--- src/rtl/bit_counter_pkg.sv ---
`default_nettype none
// ============================================================================
// Module      : bit_counter_pkg
// Description : Shared constants and helpers for the parametrised bit counter.
// Revision    : 1.0 - initial release
// ============================================================================
package bit_counter_pkg;

    localparam logic DIR_UP = 1'b1;
    localparam logic DIR_DN = 1'b0;

    // Bits needed to hold values 0..value-1 (returns 0 for value <= 1).
    function automatic int clog2(input int value);
        int r;
        int v;
        r = 0;
        v = value - 1;
        while (v > 0) begin
            r = r + 1;
            v = v >>> 1;
        end
        return r;
    endfunction

endpackage : bit_counter_pkg
`default_nettype wire

--- src/rtl/tick_prescaler.sv ---
`default_nettype none
// ============================================================================
// Module      : tick_prescaler
// Description : Emits one tick per DIV enabled cycles; restart re-phases it.
// Revision    : 1.0 - initial release
// ============================================================================
module tick_prescaler
    import bit_counter_pkg::*;
#(
    parameter int unsigned DIV = 1
)(
    input  logic clk,
    input  logic rst,
    input  logic en,
    input  logic restart,
    output logic tick
);

    if (DIV <= 1) begin : g_direct
        // No phase to track: every enabled cycle is a tick.
        logic w_unused;
        assign w_unused = &{1'b0, clk, rst, restart};
        assign tick     = en;
    end else begin : g_count
        localparam int c_pw = clog2(int'(DIV));
        localparam logic [c_pw-1:0] c_last = c_pw'(DIV - 1);

        logic [c_pw-1:0] r_phase;
        logic            w_tick;

        assign w_tick = en && (r_phase == c_last);
        assign tick   = w_tick;

        always_ff @(posedge clk or posedge rst) begin
            if (rst) begin
                r_phase <= '0;
            end else if (restart) begin
                r_phase <= '0;
            end else if (en) begin
                r_phase <= w_tick ? '0 : r_phase + 1'b1;
            end
        end
    end

endmodule : tick_prescaler
`default_nettype wire

--- src/rtl/bit_counter_param.sv ---
`default_nettype none
// ============================================================================
// Module      : bit_counter_param
// Description : Up/down counter over 0..MAX_VAL with wrap/saturate, clear,
//               clamped load, prescaled enable, terminal count and sticky ovf.
// Revision    : 1.0 - initial release
// ============================================================================
module bit_counter_param
    import bit_counter_pkg::*;
#(
    parameter int unsigned     WIDTH   = 4,
    parameter longint unsigned MAX_VAL = (64'd1 << WIDTH) - 64'd1,
    parameter bit              SAT     = 1'b0,
    parameter int unsigned     DIV     = 1
)(
    input  logic             clk,
    input  logic             rst,
    input  logic             en,
    input  logic             up_dn,
    input  logic             clr,
    input  logic             load,
    input  logic [WIDTH-1:0] load_val,
    output logic [WIDTH-1:0] count,
    output logic             tc,
    output logic             ovf
);

    localparam logic [WIDTH-1:0] c_max = MAX_VAL[WIDTH-1:0];

    logic [WIDTH-1:0] r_count;
    logic             r_ovf;
    logic [WIDTH-1:0] w_count_nxt;
    logic             w_ovf_nxt;
    logic             w_tick;
    logic             w_restart;

    assign w_restart = clr | load;

    tick_prescaler #(
        .DIV     (DIV)
    ) u_prescaler (
        .clk     (clk),
        .rst     (rst),
        .en      (en),
        .restart (w_restart),
        .tick    (w_tick)
    );

    // Priority: clear, then load, then a prescaled step, else hold.
    always_comb begin
        w_count_nxt = r_count;
        w_ovf_nxt   = r_ovf;
        if (clr) begin
            w_count_nxt = '0;
            w_ovf_nxt   = 1'b0;
        end else if (load) begin
            w_count_nxt = (load_val > c_max) ? c_max : load_val;
        end else if (w_tick) begin
            if (up_dn == DIR_UP) begin
                if (r_count == c_max) begin
                    w_ovf_nxt   = 1'b1;
                    w_count_nxt = SAT ? r_count : '0;
                end else begin
                    w_count_nxt = r_count + 1'b1;
                end
            end else begin
                if (r_count == '0) begin
                    w_ovf_nxt   = 1'b1;
                    w_count_nxt = SAT ? r_count : c_max;
                end else begin
                    w_count_nxt = r_count - 1'b1;
                end
            end
        end
    end

    always_ff @(posedge clk or posedge rst) begin
        if (rst) begin
            r_count <= '0;
            r_ovf   <= 1'b0;
        end else begin
            r_count <= w_count_nxt;
            r_ovf   <= w_ovf_nxt;
        end
    end

    assign count = r_count;
    assign ovf   = r_ovf;
    // Independent of en so a chain can feed tc into the next stage's en.
    assign tc    = (up_dn == DIR_UP) ? (r_count == c_max) : (r_count == '0);

endmodule : bit_counter_param
`default_nettype wire
--- config.mk ---
export PLATFORM = asap7
export DESIGN_NAME = bit_counter_param
export DESIGN_NICKNAME = d
export VERILOG_FILES = /design/src/rtl/bit_counter_pkg.sv /design/src/rtl/tick_prescaler.sv /design/src/rtl/bit_counter_param.sv
export SDC_FILE = /design/constraint.sdc
export NUM_CORES = 1
export LEC_CHECK = 0
export BUFFER_PORTS_ARGS = -buffer_cell BUFx2_ASAP7_75t_R
export CAP_MARGIN = 10
export CORE_AREA = 0.5 0.5 4.6 4.8
export CORNER = BC
export CTS_CLUSTER_SIZE = 24
export DETAILED_ROUTE_END_ITERATION = 7
export DIE_AREA = 0 0 5.1 5.3
export GPL_ROUTABILITY_DRIVEN = 0
export PLACE_DENSITY = 0.68
export SETUP_SLACK_MARGIN = 20.0
export SLEW_MARGIN = 40
export SYNTH_ARGS = -nofsm -noshare
export SYNTH_HDL_FRONTEND = slang
export SYNTH_SLANG_ARGS = --single-unit
--- constraint.sdc ---
# times in ps, capacitances in fF
create_clock -name clk -period 250 [get_ports clk]
set_clock_uncertainty 10 [all_clocks]
set_input_delay 25 -clock clk [delete_from_list [all_inputs] [get_ports clk]]
set_output_delay 25 -clock clk [all_outputs]
set_load 2 [all_outputs]
--- asap7_excerpts/config.mk ---
# From asap7/config.mk (excerpt)
# The design's config.mk overrides what is set with ?=.
export DONT_USE_CELLS          = *x1p*_ASAP7* *xp*_ASAP7*
export DONT_USE_CELLS          += SDF* ICG*
export IO_PLACER_H             ?= M4
export IO_PLACER_V             ?= M5
export MIN_ROUTING_LAYER       ?= M2
export MIN_CLK_ROUTING_LAYER   ?= M4
export MAX_ROUTING_LAYER       ?= M7
--- asap7_excerpts/tech.lef ---
# From asap7/lef/asap7_tech_1x_201209.lef (excerpt)
LAYER M1
  TYPE ROUTING ;
  DIRECTION VERTICAL ;
  PITCH 0.036 ;
  WIDTH 0.018 ;
END M1
LAYER M2
  TYPE ROUTING ;
  DIRECTION HORIZONTAL ;
  WIDTH 0.018 ;
  PITCH 0.045 0.036 ;
END M2
LAYER M3
  TYPE ROUTING ;
  DIRECTION VERTICAL ;
  PITCH 0.036 ;
  WIDTH 0.018 ;
END M3
LAYER M4
  TYPE ROUTING ;
  DIRECTION HORIZONTAL ;
  PITCH 0.048 ;
  WIDTH 0.024 ;
END M4
LAYER M5
  TYPE ROUTING ;
  DIRECTION VERTICAL ;
  PITCH 0.048 ;
  WIDTH 0.024 ;
END M5
LAYER M6
  TYPE ROUTING ;
  DIRECTION HORIZONTAL ;
  PITCH 0.064 ;
  WIDTH 0.032 ;
END M6
LAYER M7
  TYPE ROUTING ;
  DIRECTION VERTICAL ;
  PITCH 0.064 ;
  WIDTH 0.032 ;
  TYPE ROUTING ;
  DIRECTION VERTICAL ;
END M7
# From asap7/lef/asap7sc7p5t_28_R_1x_220121a.lef (excerpt)
SITE asap7sc7p5t
  CLASS CORE ;
  SIZE 0.054 BY 0.270 ;
END asap7sc7p5t
--- asap7_excerpts/setRC.tcl ---
# From asap7/setRC.tcl (excerpt)
# Resistance in kohm and capacitance in fF, per um of wire. Final timing uses extracted values instead.
set_layer_rc -layer M2 -resistance 4.62311E-02 -capacitance 1.84542E-01
set_layer_rc -layer M3 -resistance 3.63251E-02 -capacitance 1.53955E-01
set_layer_rc -layer M4 -resistance 2.03083E-02 -capacitance 1.89434E-01
set_layer_rc -layer M5 -resistance 1.93005E-02 -capacitance 1.71593E-01
set_layer_rc -layer M6 -resistance 1.18619E-02 -capacitance 1.76146E-01
set_layer_rc -layer M7 -resistance 1.25311E-02 -capacitance 1.47030E-01
set_wire_rc -signal -resistance 3.23151E-02 -capacitance 1.73323E-01
set_wire_rc -clock -resistance 5.13971E-02 -capacitance 1.44549E-01
--- asap7_excerpts/cells.lib ---
/* Parts of the Liberty data used for synthesis and timing (excerpt, values as in the source). It
   holds, for a selection of cell families, the type with the most instances after synthesis of run
   1. It also covers part of the worst setup path after synthesis of run 1. Some of that path's arcs
   have their delay table, with only the index points near the path's slews and loads. Of an arc's
   conditions, only those that set its delay on the path are kept. Units and nominal conditions, the
   same in each file, are given once. Everything else is left out. */
/* asap7/lib/NLDM/asap7sc7p5t_INVBUF_RVT_FF_nldm_220122.lib.gz */
library (asap7sc7p5t_INVBUF_RVT_FF_nldm_211120) {
  delay_model : table_lookup;
  capacitive_load_unit (1,ff);
  leakage_power_unit : "1pW";
  time_unit : "1ps";
  voltage_unit : "1V";
  nom_temperature : 0;
  nom_voltage : 0.77;
  operating_conditions (PVT_0P77V_0C) {
    process : 1;
    temperature : 0;
    voltage : 0.77;
  }
  cell (INVx1_ASAP7_75t_R) {
    area : 0.04374;
    leakage_power () {
      value : 32.6162;
    }
    pin (Y) {
      direction : output;
      function : "!A";
      max_capacitance : 46.08;
    }
    pin (A) {
      direction : input;
      capacitance : 0.683716;
    }
  }
}
/* asap7/lib/NLDM/asap7sc7p5t_OA_RVT_FF_nldm_211120.lib.gz */
library (asap7sc7p5t_OA_RVT_FF_nldm_211120) {
  lu_table_template (delay_template_7x7_x1) {
    variable_1 : input_net_transition;
    variable_2 : total_output_net_capacitance;
  }
  cell (OA211x2_ASAP7_75t_R) {
    area : 0.11664;
    pin (Y) {
      direction : output;
      function : "(A1 * B * C) + (A2 * B * C)";
      max_capacitance : 92.16;
      timing () {
        related_pin : "A2";
        timing_sense : positive_unate;
        timing_type : combinational;
        cell_rise (delay_template_7x7_x1) {
          index_1 ("10, 20");
          index_2 ("1.44, 2.88, 5.76");
          values ( \
            "20.1129, 22.9737, 27.7527", \
            "22.9453, 25.7867, 30.5321" \
          );
        }
      }
    }
    pin (A1) {
      direction : input;
      capacitance : 0.541166;
    }
    pin (A2) {
      direction : input;
      capacitance : 0.570419;
    }
    pin (B) {
      direction : input;
      capacitance : 0.437017;
    }
    pin (C) {
      direction : input;
      capacitance : 0.447261;
    }
  }
}
/* asap7/lib/NLDM/asap7sc7p5t_SIMPLE_RVT_FF_nldm_211120.lib.gz */
library (asap7sc7p5t_SIMPLE_RVT_FF_nldm_250407) {
  lu_table_template (delay_template_7x7) {
    variable_1 : input_net_transition;
    variable_2 : total_output_net_capacitance;
  }
  cell (AND2x2_ASAP7_75t_R) {
    area : 0.08748;
    cell_leakage_power : 91.3895;
    leakage_power () {
      value : 91.3895;
    }
    pin (Y) {
      direction : output;
      function : "(A * B)";
      max_capacitance : 92.16;
      timing () {
        related_pin : "B";
        timing_sense : positive_unate;
        timing_type : combinational;
        cell_rise (delay_template_7x7) {
          index_1 ("5, 10");
          index_2 ("1.44, 2.88");
          values ( \
            "14.5526, 17.064", \
            "16.0074, 18.5079" \
          );
        }
      }
    }
    pin (A) {
      direction : input;
      capacitance : 0.565527;
    }
    pin (B) {
      direction : input;
      capacitance : 0.577011;
    }
  }
  cell (NOR2x1_ASAP7_75t_R) {
    area : 0.08748;
    cell_leakage_power : 45.8729;
    leakage_power () {
      value : 45.8729;
    }
    pin (Y) {
      direction : output;
      function : "(!A * !B)";
      max_capacitance : 46.08;
    }
    pin (A) {
      direction : input;
      capacitance : 1.08944;
    }
    pin (B) {
      direction : input;
      capacitance : 1.10419;
    }
  }
  cell (OR3x1_ASAP7_75t_R) {
    area : 0.08748;
    cell_leakage_power : 72.8067;
    leakage_power () {
      value : 72.8067;
    }
    pin (Y) {
      direction : output;
      function : "(A) + (B) + (C)";
      max_capacitance : 46.08;
    }
    pin (A) {
      direction : input;
      capacitance : 0.653695;
    }
    pin (B) {
      direction : input;
      capacitance : 0.613187;
    }
    pin (C) {
      direction : input;
      capacitance : 0.646268;
    }
  }
  cell (XNOR2x1_ASAP7_75t_R) {
    area : 0.17496;
    pin (Y) {
      direction : output;
      function : "(A * B) + (!A * !B)";
      max_capacitance : 46.08;
      timing () {
        related_pin : "B";
        timing_sense : positive_unate;
        timing_type : combinational;
        when : "A";
        cell_rise (delay_template_7x7) {
          index_1 ("5, 10, 20");
          index_2 ("0.72, 1.44");
          values ( \
            "14.3222, 15.7682", \
            "15.2475, 16.6891", \
            "16.9695, 18.4264" \
          );
        }
      }
    }
    pin (A) {
      direction : input;
      capacitance : 1.68122;
    }
    pin (B) {
      direction : input;
      capacitance : 1.69924;
    }
  }
  cell (XOR2x2_ASAP7_75t_R) {
    area : 0.16038;
    pin (Y) {
      direction : output;
      function : "(A * !B) + (!A * B)";
      max_capacitance : 92.16;
      timing () {
        related_pin : "B";
        timing_sense : non_unate;
        timing_type : combinational;
        cell_rise (delay_template_7x7) {
          index_1 ("20, 40, 80");
          index_2 ("1.44, 2.88");
          values ( \
            "28.3523, 30.9757", \
            "32.7811, 35.3928", \
            "39.2371, 41.8523" \
          );
        }
      }
    }
    pin (A) {
      direction : input;
      capacitance : 0.995826;
    }
    pin (B) {
      direction : input;
      capacitance : 1.08174;
    }
  }
}
/* asap7/lib/NLDM/asap7sc7p5t_SEQ_RVT_FF_nldm_220123.lib */
library (asap7sc7p5t_SEQ_RVT_FF_nldm_220123) {
  lu_table_template (delay_template_7x7) {
    variable_1 : input_net_transition;
    variable_2 : total_output_net_capacitance;
  }
  cell (DFFASRHQNx1_ASAP7_75t_R) {
    area : 0.37908;
    leakage_power () {
      value : 190.671;
    }
    pin (QN) {
      direction : output;
      function : "IQN";
      max_capacitance : 46.08;
      timing () {
        related_pin : "CLK";
        timing_sense : non_unate;
        timing_type : rising_edge;
        cell_rise (delay_template_7x7) {
          index_1 ("5, 10");
          index_2 ("1.44, 2.88, 5.76");
          values ( \
            "40.4758, 46.3054, 55.9834", \
            "42.001, 47.8334, 57.5094" \
          );
        }
      }
    }
    pin (CLK) {
      direction : input;
      capacitance : 0.503152;
    }
    pin (D) {
      direction : input;
      capacitance : 0.623429;
    }
    pin (RESETN) {
      direction : input;
      capacitance : 0.802909;
    }
    pin (SETN) {
      direction : input;
      capacitance : 1.16446;
    }
    ff (IQN,IQNN) {
      clear : "!SETN";
      clocked_on : "CLK";
      next_state : "!D";
      preset : "!RESETN";
    }
  }
}
# Cells and area after synthesis of run 1, for the excerpt's cell types
# synth_cell_usage
cell	count	area_um2
INVx1	6	0.262
DFFASRHQNx1	5	1.895
AND2x2	3	0.262
NOR2x1	3	0.262
OR3x1	3	0.262
XNOR2x1	1	0.175
XOR2x2	1	0.160
OA211x2	1	0.117
types not in the excerpt (19)	24	2.479
total	47	5.876

# Slew, load and delay along the worst setup path after synthesis of run 1
# Ideal clock, no wire load.
# synth_path_start
path_kind	register to register
launch_clock_arrival_ps	0.0
# synth_arcs
cell	pins	edges	input_transition_ps	load_cap_fF	arc_delay_ps
DFFASRHQNx1	CLK to QN	rise to rise	0.0	5.34	53.1
XOR2x2	B to Y	rise to rise	41.5	0.58	31.5
AND2x2	B to Y	rise to rise	7.0	1.68	15.6
XNOR2x1	B to Y	rise to rise	9.1	0.57	14.8
OA211x2	A2 to Y	rise to rise	15.8	0.62	20.2
# synth_capture
arrival_time_ps	135.0
t_required_ps	225.2
path_slack_ps	90.2

==> metrics.md, run 1 <==
| Metric | Value |
|---|---|
| Routed wire length | `116 um` |
| Buffers on Ports | `15` |
| Die W | `5.10 um` |
| H-tree depth | `1` |
| P_sw | `0.0314 mW` |
| Min cycle time layout | `192 ps` |
| Total GRT Usage | `0.0605` |
| Die height | `about 5.3 um` |
| Cell-internal power | `0.0605 mW` |
| Hold Crit Class | `in2async` |
| Flops & latches, synth | `5` |
| Critical Path, Cell by Cell | `INVx3 -> OR5x1 -> OAI21x1 -> BUFx2` |
| Worst slew pin tran | `45.2 ps` |
| Setup repair bufs after CTS | `0` |
| Worst path max stage delay | `57 ps` |
| Final #Nets | `81` |
| Peak VDD IR | `2.35 mV` |
| Fin area | `about 8.2 um2` |
| CP arrival | `157 ps` |
| Sequential share of the synthesized area | `0.323` |
| Yosys top cell by area | `DFFASRHQNx1` |
| CP required | `~220 ps` |
| WP buf/inv | `2` |
| DRC | `0` |
| Setup TNS | `0 ps` |
| Die area | `27.0 um2` |
| Clock tree buffer depth | `2` |
| Util after Layout | `0.502` |
| IO Count | `16` |
| Synth area leaders | `DFFASRHQNx1 (32%), AND2x2 (4.5%), INVx1 (4.5%)` |
| Crit-path max FO | `5` |
| Initial DRC count | `6` |
| Final Hold Viols | `0` |
| Root Driver | `BUFx2` |
| Tcrit/Tclk final | `0.769` |
| CP endpoint kind | `primary output` |
| Synth unique cells | `27` |
| Critical path type | `reg2out` |
| Grt total ovfl | `0` |
| Power, Total | `0.0919 mW` |
| DRT antenna net count | `0` |
| Layout cell share with drive strength beyond 1 | `0.529` |
| Largest net degree at the start of global routing | `10` |
| Area growth syn-to-layout | `40.2%` |
| Fill cells | `just over 100` |
| Starting Density | `0.358` |
| TritonRoute pass-1 iters | `2` |
| Synth warn | `1` |
| P per Cell Area | `11200 nW/um2` |
| Hold WS | `~4.2 ps` |
| Worst setup SP type | `flop` |
| Final setup fails | `0` |
| # resized after CTS | `0` |
| Vias per inst | `5.22` |
| Vias | `between 500 and 600` |
| Max-Cap Viols | `0` |
| Post-CTS Hold Fix Bufs | `1` |
| Commonest non-fill, non-tap cell in the layout | `BUFx2` |
| Post-synthesis cell area | `5.88 um2` |
| F_max | `approximately 5200 MHz` |
| Crit path max-delay cell type | `DFFASRHQNx1` |
| Status | `finished clean` |
| CTS tree | `done` |
| TritonCTS Sinks | `5` |
| Vias in the first global route | `around 510` |
| Cells after Synth | `47` |
| Multi-input logic area | `3.28 um2` |
| Max Slew Vio Count | `0` |
| Gate power share | `0.334` |
| Most frequent cells in the layout | `BUFx2 (20), INVx1 (6), DFFASRHQNx1 (5), TIEHIx1 (5)` |
| First-pass GRT wire length | `192 um` |
| Row cnt | `15` |
| Yosys top cell area share | `0.323` |
| Net Sw Frac | `0.342` |
| Antenna Cells | `0` |
| Placed instance area | `7.87 um2` |
| HPWL after DPL | `around 95 um` |
| Register Area | `1.90 um2` |
| CP delay by family, top | `flip-flops` |
| Avg Inst Size Synth | `0.125 um2` |
| TritonCTS Buffers | `3` |
| Leakage | `4.23 nW` |
| Max-Slew Margin vs Limit | `0.859` |
| Clock Pin Slew Worst Setup and Hold Paths | `between 9 and 10 ps` |
| Unrepaired setup endpoints after global routing | `false` |
| Clk pwr share | `0.371` |
| Core ar. | `around 16 um2` |
| Worst-skew pair later-pin latency | `26 ps` |
| WL per Instance | `1.16 um` |
| Sequential share of power | `0.295` |
[kinds of logic after synthesis]
kind of cell	count (synthesis)	synth area share
XOR/XNOR	3	0.0844
AND/OR/NAND/NOR	20	0.340
flip-flops	5	0.323
AO/OA/AOI/OAI	7	0.134
buffers and inverters	11	0.112
other	1	0.00744
[per-stage QoR]
| step | setup slack, ps | std cells |
|---|---|---|
| 6_report | 57.8 | 100 |
| 5_1_grt | 54.3 | 100 |
| 4_1_cts | 58.4 | 100 |
| 3_5_place_dp | 86.5 | 95 |
| 3_3_place_gp | 87.9 | 95 |
| 2_1_floorplan | 90.2 | 51 |
[power by group through the flow]
stage	sequential, mW	combinational [mW]	clock [mW]
after floorplan	0.0271	0.0219	0
after global placement	0.0274	0.0302	0
after detailed placement	0.0275	0.0303	0
after CTS	0.0271	0.0307	0.0342
after global routing	0.0273	0.0319	0.0353
final	0.0271	0.0307	0.0341
[routing by layer]
metal	track usage	wire, um
M7	0	0
M2	0.136	43
M4	0.0212	8
M3	0.116	58
M5	0.0233	6
M6	0	0
[worst reg2reg max path, delay by kind of cell (launching register included)]
family,cells,stage delay [ps]
xor gates and xnor gates,2,48
AOI/OAI and AO/OA,1,21
and+or+nand+nor,1,16
DFF,1,57
[cell usage after synthesis]
library cell	instances
OA211x2	1
NOR2x1	3
INVx3	1
AO32x1	1
AND4x2	2
AO21x1	1
AND2x2	3
AO32x2	1
INVx1	6
XOR2x2	1
OR3x1	3
BUFx6f	1
XNOR2x1	1
XNOR2x2	1
AOI21x1	1
OR5x1	1
OR4x2	2
AND4x1	1
TIEHIx1	1
INVx2	3
DFFASRHQNx1	5
OR2x2	1
OA21x2	1
OR4x1	1
NOR3x1	1
OAI21x1	1
AND3x1	2
[state kept, by name, summed over array words and instances, names as in the netlist]
signal  cells
ovf         1
count       4
[final timing paths]
path | slack, ps | start | endpoint | cells past startpoint
setup / recovery | 58 | count[0] | tc | 4
setup reg to reg | 85 | count[0] | count[1] | 4
hold / removal | 4 | rst | ovf | 3
hold reg to reg | 39 | ovf | ovf | 2
max in group asynchronous | 215 | rst | count[2] | 3
min in group clk | 15 | en | ovf | 2
[layout make-up]
class / count / area share
Clock buffer: 4 / 0.0354
Tap cell: 30 / 0.106
Sequential cell: 5 / 0.230
Multi-Input combinational cell: 30 / 0.398
Tie cell: 5 / 0.0265
Inverter: 10 / 0.0619
Timing Repair Buffer: 16 / 0.142
No activity file was read; power rests on OpenSTA's default activity.
==> run 2: changes to the inputs <==
--- a/config.mk
+++ b/config.mk
@@ -13,7 +13,7 @@
 export DETAILED_ROUTE_END_ITERATION = 7
 export DIE_AREA = 0 0 5.1 5.3
 export GPL_ROUTABILITY_DRIVEN = 0
-export PLACE_DENSITY = 0.68
+export PLACE_DENSITY = 0.7
 export SETUP_SLACK_MARGIN = 20.0
 export SLEW_MARGIN = 40
 export SYNTH_ARGS = -nofsm -noshare
==> constraint.sdc (replaced) <==
# times in ps, capacitances in fF
create_clock -name clk -period 170 [get_ports clk]
set_clock_uncertainty 10 [all_clocks]
set_input_delay 17 -clock clk [delete_from_list [all_inputs] [get_ports clk]]
set_output_delay 17 -clock clk [all_outputs]
set_load 2 [all_outputs]
==> metrics.md, run 2 (synthesized netlist as in run 1, its figures left out) <==
| Metric | Value |
|---|---|
| Inst Count DP | `95 (unchanged)` |
| Die W | `5.10 um (unchanged)` |
| CTS tree | `done (unchanged)` |
| Leakage | `5.04 nW (was 4.23 nW)` |
| Fin area | `8.95 um2 (was 8.24 um2)` |
| Non-filler instance count after layout | `106 (was 100)` |
| Min cycle time layout | `around 170 ps` |
| Most frequent cells in the layout | `BUFx2 (19), INVx1 (6), DFFASRHQNx1 (5), TIEHIx1 (5), BUFx3 (5) (was BUFx2 (20), INVx1 (6), DFFASRHQNx1 (5), TIEHIx1 (5))` |
| Area growth syn-to-layout | `52.4% (was 40.2%)` |
| Number of flip-flops in the largest register | `4 (unchanged)` |
| Worst setup SP type | `flop (unchanged)` |
| Max-Slew Margin vs Limit | `0.874 (was 0.859)` |
| TritonCTS Buffers | `3 (unchanged)` |
| Root Driver | `BUFx2 (unchanged)` |
| P_sw | `0.0485 mW (was 0.0314 mW)` |
| CP endpoint kind | `primary output (unchanged)` |
| Gate power share | `0.372 (was 0.334)` |
| Initial DRC count | `1 (was 6)` |
| Worst flop-to-flop path endpoint | `count[1] (unchanged)` |
| Clock Pin Slew Worst Setup and Hold Paths | `10 ps (was 9 ps)` |
| Final Hold Viols | `0 (unchanged)` |
| Register-to-Register Path Depth | `5 (was 4)` |
| Final setup fails | `2 (was 0)` |
| CP arrival | `148 ps (was 157 ps)` |
| DRC | `0 (unchanged)` |
| Clk pwr share | `0.355 (was 0.371)` |
| Worst-skew pair later-pin latency | `27 ps (was 26 ps)` |
| Placed instance area | `7.93 um2 (was 7.87 um2)` |
| Critical path type | `reg2out (unchanged)` |
| Tcrit/Tclk final | `1.03` |
| Antenna Cells | `0 (unchanged)` |
| Net Sw Frac | `0.336 (was 0.342)` |
| Hold Crit Class | `in2async (unchanged)` |
| Die area | `27.0 um2 (unchanged)` |
| Vias in the first global route | `500 (was 509)` |
| Clock tree buffer depth | `2 (unchanged)` |
| Core ar. | `16.4 um2 (unchanged)` |
| WL per Instance | `1.06 um (was 1.16 um)` |
| Layout cell share with drive strength beyond 1 | `0.566 (was 0.529)` |
| Placement Setup Slack | `8.89 ps (was 86.5 ps)` |
| Routed wire length | `112 um (was 116 um)` |
| Unrepaired setup endpoints after global routing | `true (was false)` |
| Final #Nets | `87 (was 81)` |
| Die height | `5.30 um (unchanged)` |
| Crit-path max FO | `4 (was 5)` |
| Max Slew Vio Count | `0 (unchanged)` |
| Total GRT Usage | `0.0608 (was 0.0605)` |
| DRT antenna net count | `0 (unchanged)` |
| Status | `finished with violations (was finished clean)` |
| HPWL after DPL | `89.6 um (was 94.6 um)` |
| Sequential share of power | `0.273 (was 0.295)` |
| TritonCTS Sinks | `5 (unchanged)` |
| Failing checks | `setup timing` |
| Commonest non-fill, non-tap cell in the layout | `BUFx2 (unchanged)` |
| Worst r2r src | `count[0] (unchanged)` |
| Vias | `529 (was 522)` |
| Row cnt | `15 (unchanged)` |
| Peak VDD IR | `3.52 mV (was 2.35 mV)` |
| Vias per inst | `4.99 (was 5.22)` |
| Largest net degree at the start of global routing | `10 (unchanged)` |
| CP required | `143 ps (was 215 ps)` |
| R2r setup slk | `-0.2 ps (was 85 ps)` |
| IO Count | `16 (unchanged)` |
| Max-Cap Viols | `0 (unchanged)` |
| Starting Density | `0.358 (unchanged)` |
| Buffers on Ports | `15 (unchanged)` |
| Worst slew pin tran | `40.3 ps (was 45.2 ps)` |
| First-pass GRT wire length | `192 um (unchanged)` |
| TritonRoute pass-1 iters | `2 (unchanged)` |
| F_max | `5730 MHz` |
| H-tree depth | `1 (unchanged)` |
| Slack of the critical path | `-4.62 ps (was 57.8 ps)` |
| P per Cell Area | `16100 nW/um2 (was 11200 nW/um2)` |
| Hold WS | `6.89 ps (was 4.15 ps)` |
| Grt total ovfl | `0 (unchanged)` |
| Cell-internal power | `0.0957 mW (was 0.0605 mW)` |
-- run 2: cell count changes in the layout (fill, tap and decap cells not counted) --
cell / previous run / this run
BUFx6f: 0 / 2
BUFx3: 0 / 5
AND2x2: 3 / 2
AND2x4: 0 / 1
BUFx2: 20 / 19
-- run 2: power groups by stage --
stage	registers (mW)	logic [mW]	clock network [mW]
floorplan	0.0398	0.0330	0
global route	0.0396	0.0560	0.0541
global placement	0.0403	0.0451	0
CTS	0.0395	0.0515	0.0509
detailed placement	0.0404	0.0453	0
finish	0.0394	0.0537	0.0511
-- run 2: cell type report --
| type | count | area [um2] |
|---|---|---|
| tie | 5 | 0.219 |
| timing repair buffer | 22 | 1.82 |
| inverter | 10 | 0.510 |
| clock buffer | 4 | 0.292 |
| sequential | 5 | 1.90 |
| tap | 30 | 0.875 |
| multi-input combinational | 30 | 3.34 |
| fill | 98 | 7.45 |
-- run 2: critical path, stage by stage, from the launching register on --
cell and delay (ps):
DFFASRHQNx1 54, OR4x2 38, OAI21x1 11, BUFx3 16
-- run 2: repair_timing --
item	CTS	global route
endpoints found under the setup margin	5	7
endpoints found under the hold margin	5	0
gates cloned	0	0
pin swaps	4	1
setup buffers	5	0
hold buffers	2	0
gates resized for setup	1	3
-- run 2: through the flow --
step	utilization	TNS (ps)	power, mW
floorplan	-	0	0.0728
global placement	0.484	0	0.0854
detailed placement	0.484	0	0.0857
CTS	0.538	-5.73	0.142
global route	0.546	-12.3	0.150
finish	0.546	-4.77	0.144
-- run 2: worst max-delay path by stage --
stage	start	depth (start not counted)	endpoint	slack [ps]
after global placement	count[0]	4	count[1]	11
after global routing	count[1]	3	tc	-10
final	count[1]	3	tc	-5
after CTS	count[1]	3	tc	-6
after floorplan	count[0]	4	count[1]	13
after detailed placement	count[0]	4	count[1]	9
-- run 2: metal layers --
metal | global-route usage | up-vias | routed length [um]
M1 | - | 212 | -
M6 | 0 | 0 | 0
M7 | 0 | - | 0
M3 | 0.102 | 32 | 52
M2 | 0.142 | 275 | 44
M4 | 0.0177 | 10 | 8
M5 | 0.0433 | 0 | 6
==> run 3: changes to the inputs <==
--- a/config.mk
+++ b/config.mk
@@ -7,14 +7,18 @@
 export LEC_CHECK = 0
 export BUFFER_PORTS_ARGS = -buffer_cell BUFx2_ASAP7_75t_R
 export CAP_MARGIN = 10
-export CORE_AREA = 0.5 0.5 4.6 4.8
+export CELL_PAD_IN_SITES_DETAIL_PLACEMENT = 2
+export CELL_PAD_IN_SITES_GLOBAL_PLACEMENT = 2
+export CORE_ASPECT_RATIO = 1.2
+export CORE_MARGIN = 0.5
+export CORE_UTILIZATION = 26
 export CORNER = BC
 export CTS_CLUSTER_SIZE = 24
 export DETAILED_ROUTE_END_ITERATION = 7
-export DIE_AREA = 0 0 5.1 5.3
 export GPL_ROUTABILITY_DRIVEN = 0
-export PLACE_DENSITY = 0.7
+export PLACE_DENSITY = 0.8
 export SETUP_SLACK_MARGIN = 20.0
+export SKIP_LAST_GASP = 1
 export SLEW_MARGIN = 40
 export SYNTH_ARGS = -nofsm -noshare
 export SYNTH_HDL_FRONTEND = slang
==> metrics.md, run 3 (synthesized netlist as in run 1, its figures left out) <==
| Metric | Value |
|---|---|
| CTS tree | `done (unchanged)` |
| Die area | `33.1 um2 (was 27.0 um2)` |
| Starting Density | `0.268 (was 0.358)` |
| Total GRT Usage | `0.0671 (was 0.0608)` |
| H-tree depth | `1 (unchanged)` |
| Worst setup SP type | `flop (unchanged)` |
| DRC | `0 (unchanged)` |
| CP arrival | `144 ps (was 148 ps)` |
| Commonest non-fill, non-tap cell in the layout | `BUFx2 (unchanged)` |
| Placement Setup Slack | `8.97 ps (was 8.89 ps)` |
| Worst-skew pair later-pin latency | `27 ps (about the same)` |
| TritonRoute pass-1 iters | `2 (unchanged)` |
| TritonCTS Sinks | `5 (unchanged)` |
| Number of flip-flops in the largest register | `4 (unchanged)` |
| Vias in the first global route | `630 (was 500)` |
| Max-Slew Margin vs Limit | `0.890 (was 0.874)` |
| Power, Total | `0.150 mW (was 0.144 mW)` |
| Clock tree buffer depth | `2 (unchanged)` |
| Initial DRC count | `4 (was 1)` |
| Setup TNS | `-0.998 ps (was -4.77 ps)` |
| Failing checks | `setup timing (unchanged)` |
| DRT antenna net count | `0 (unchanged)` |
| Tcrit/Tclk final | `1.01 (was 1.03)` |
| Final #Nets | `91 (was 87)` |
| Vias | `544 (was 529)` |
| Vias per inst | `4.61 (was 4.99)` |
| Fin area | `9.52 um2 (was 8.95 um2)` |
| P per Cell Area | `15700 nW/um2 (was 16100 nW/um2)` |
| Leakage | `5.46 nW (was 5.04 nW)` |
| Final setup fails | `1 (was 2)` |
| Root Driver | `BUFx2 (unchanged)` |
| Area growth syn-to-layout | `62.0% (was 52.4%)` |
| Most frequent cells in the layout | `BUFx2 (20), BUFx3 (8), INVx1 (6), DFFASRHQNx1 (5), TIEHIx1 (5) (was BUFx2 (19), INVx1 (6), DFFASRHQNx1 (5), TIEHIx1 (5), BUFx3 (5))` |
| Clock Pin Slew Worst Setup and Hold Paths | `10 ps (about the same)` |
| Grt total ovfl | `0 (unchanged)` |
| WL per Instance | `1.36 um (was 1.06 um)` |
| TritonCTS Buffers | `3 (unchanged)` |
| First-pass GRT wire length | `262 um (was 192 um)` |
| IO Count | `16 (unchanged)` |
| Multi-input logic area | `3.34 um2 (unchanged)` |
| Worst slew pin tran | `35.2 ps (was 40.3 ps)` |
| Largest net degree at the start of global routing | `10 (unchanged)` |
| Antenna Cells | `0 (unchanged)` |
| Status | `finished with violations (unchanged)` |
| Critical path type | `reg2out (unchanged)` |
| CP endpoint kind | `primary output (unchanged)` |
| Hold Crit Class | `in2async (unchanged)` |
| Die height | `6.21 um (was 5.30 um)` |
| Max-Cap Viols | `0 (unchanged)` |
| Routed wire length | `161 um (was 112 um)` |
| Unrepaired setup endpoints after global routing | `true (unchanged)` |
| HPWL after DPL | `110 um (was 89.6 um)` |
| Peak VDD IR | `3.31 mV (was 3.52 mV)` |
| Placed instance area | `8.16 um2 (was 7.93 um2)` |
| Hold WS | `7.01 ps (was 6.89 ps)` |
| CP required | `143 ps (about the same)` |
| Final Hold Viols | `0 (unchanged)` |
| Register Area | `1.90 um2 (unchanged)` |
| Fill cells | `156 (was 98)` |
| Slack of the critical path | `-0.998 ps (was -4.62 ps)` |
| Max Slew Vio Count | `0 (unchanged)` |
| Min cycle time layout | `171 ps (was 175 ps)` |
| Core ar. | `21.9 um2 (was 16.4 um2)` |
| Row cnt | `19 (was 15)` |
| Buffers on Ports | `15 (unchanged)` |
| Die W | `5.34 um (was 5.10 um)` |
| Layout cell share with drive strength beyond 1 | `0.588 (was 0.566)` |
| F_max | `5850 MHz (was 5730 MHz)` |
| Crit-path max FO | `3 (was 4)` |
==> run 3: repair_timing <==
item	CTS	global route
pin swaps	4	3
hold endpoints to repair	5	0
gates resized for setup	2	1
setup buffers	7	2
hold buffers	2	0
endpoints found under the setup margin	5	6
==> run 3: final timing paths <==
check,startpoint,endpoint,slack [ps],depth (start not counted)
max in group asynchronous,rst,count[3],131,4
worst max register to register,count[0],count[1],3,5
worst min-delay path,rst,count[1],7,4
worst min register to register,ovf,ovf,40,2
min in group clk,en,ovf,8,2
worst max-delay path,count[2],tc,-1,4
==> run 3: worst max-delay path, stage by stage, from the launching register on <==
cell and delay [ps]:
DFFASRHQNx1 49, INVx2 9, OR5x1 34, OAI21x1 8
BUFx3 15
==> run 3: final cells by class <==
type / instances / share of cell area
multi-input combinational: 30 / 0.351
timing repair buffer: 26 / 0.227
sequential: 5 / 0.199
tap: 38 / 0.116
inverter: 10 / 0.0536
clock buffer: 4 / 0.0306
tie: 5 / 0.0230
==> run 3: per-layer routing <==
metal  vias up  global-route usage  routed length [um]
M1         220                   -                   -
M6           0                   0                   0
M4          14              0.0106                   9
M7           -                   0                   0
M5           0              0.0435                   8
M3          33               0.151                  89
M2         277               0.124                  54
==> run 3: per-stage QoR <==
stage | instances | util
4_1_cts | 116 | 0.424
5_1_grt | 118 | 0.435
2_1_floorplan | 51 | -
3_3_place_gp | 103 | 0.373
6_report | 118 | 0.435
3_5_place_dp | 103 | 0.373
==> run 3: report_power, final <==
group	switching [mW]	internal (mW)
registers	0.00364	0.0345
logic	0.0269	0.0339
clock network	0.0198	0.0308
total	0.0503	0.0992
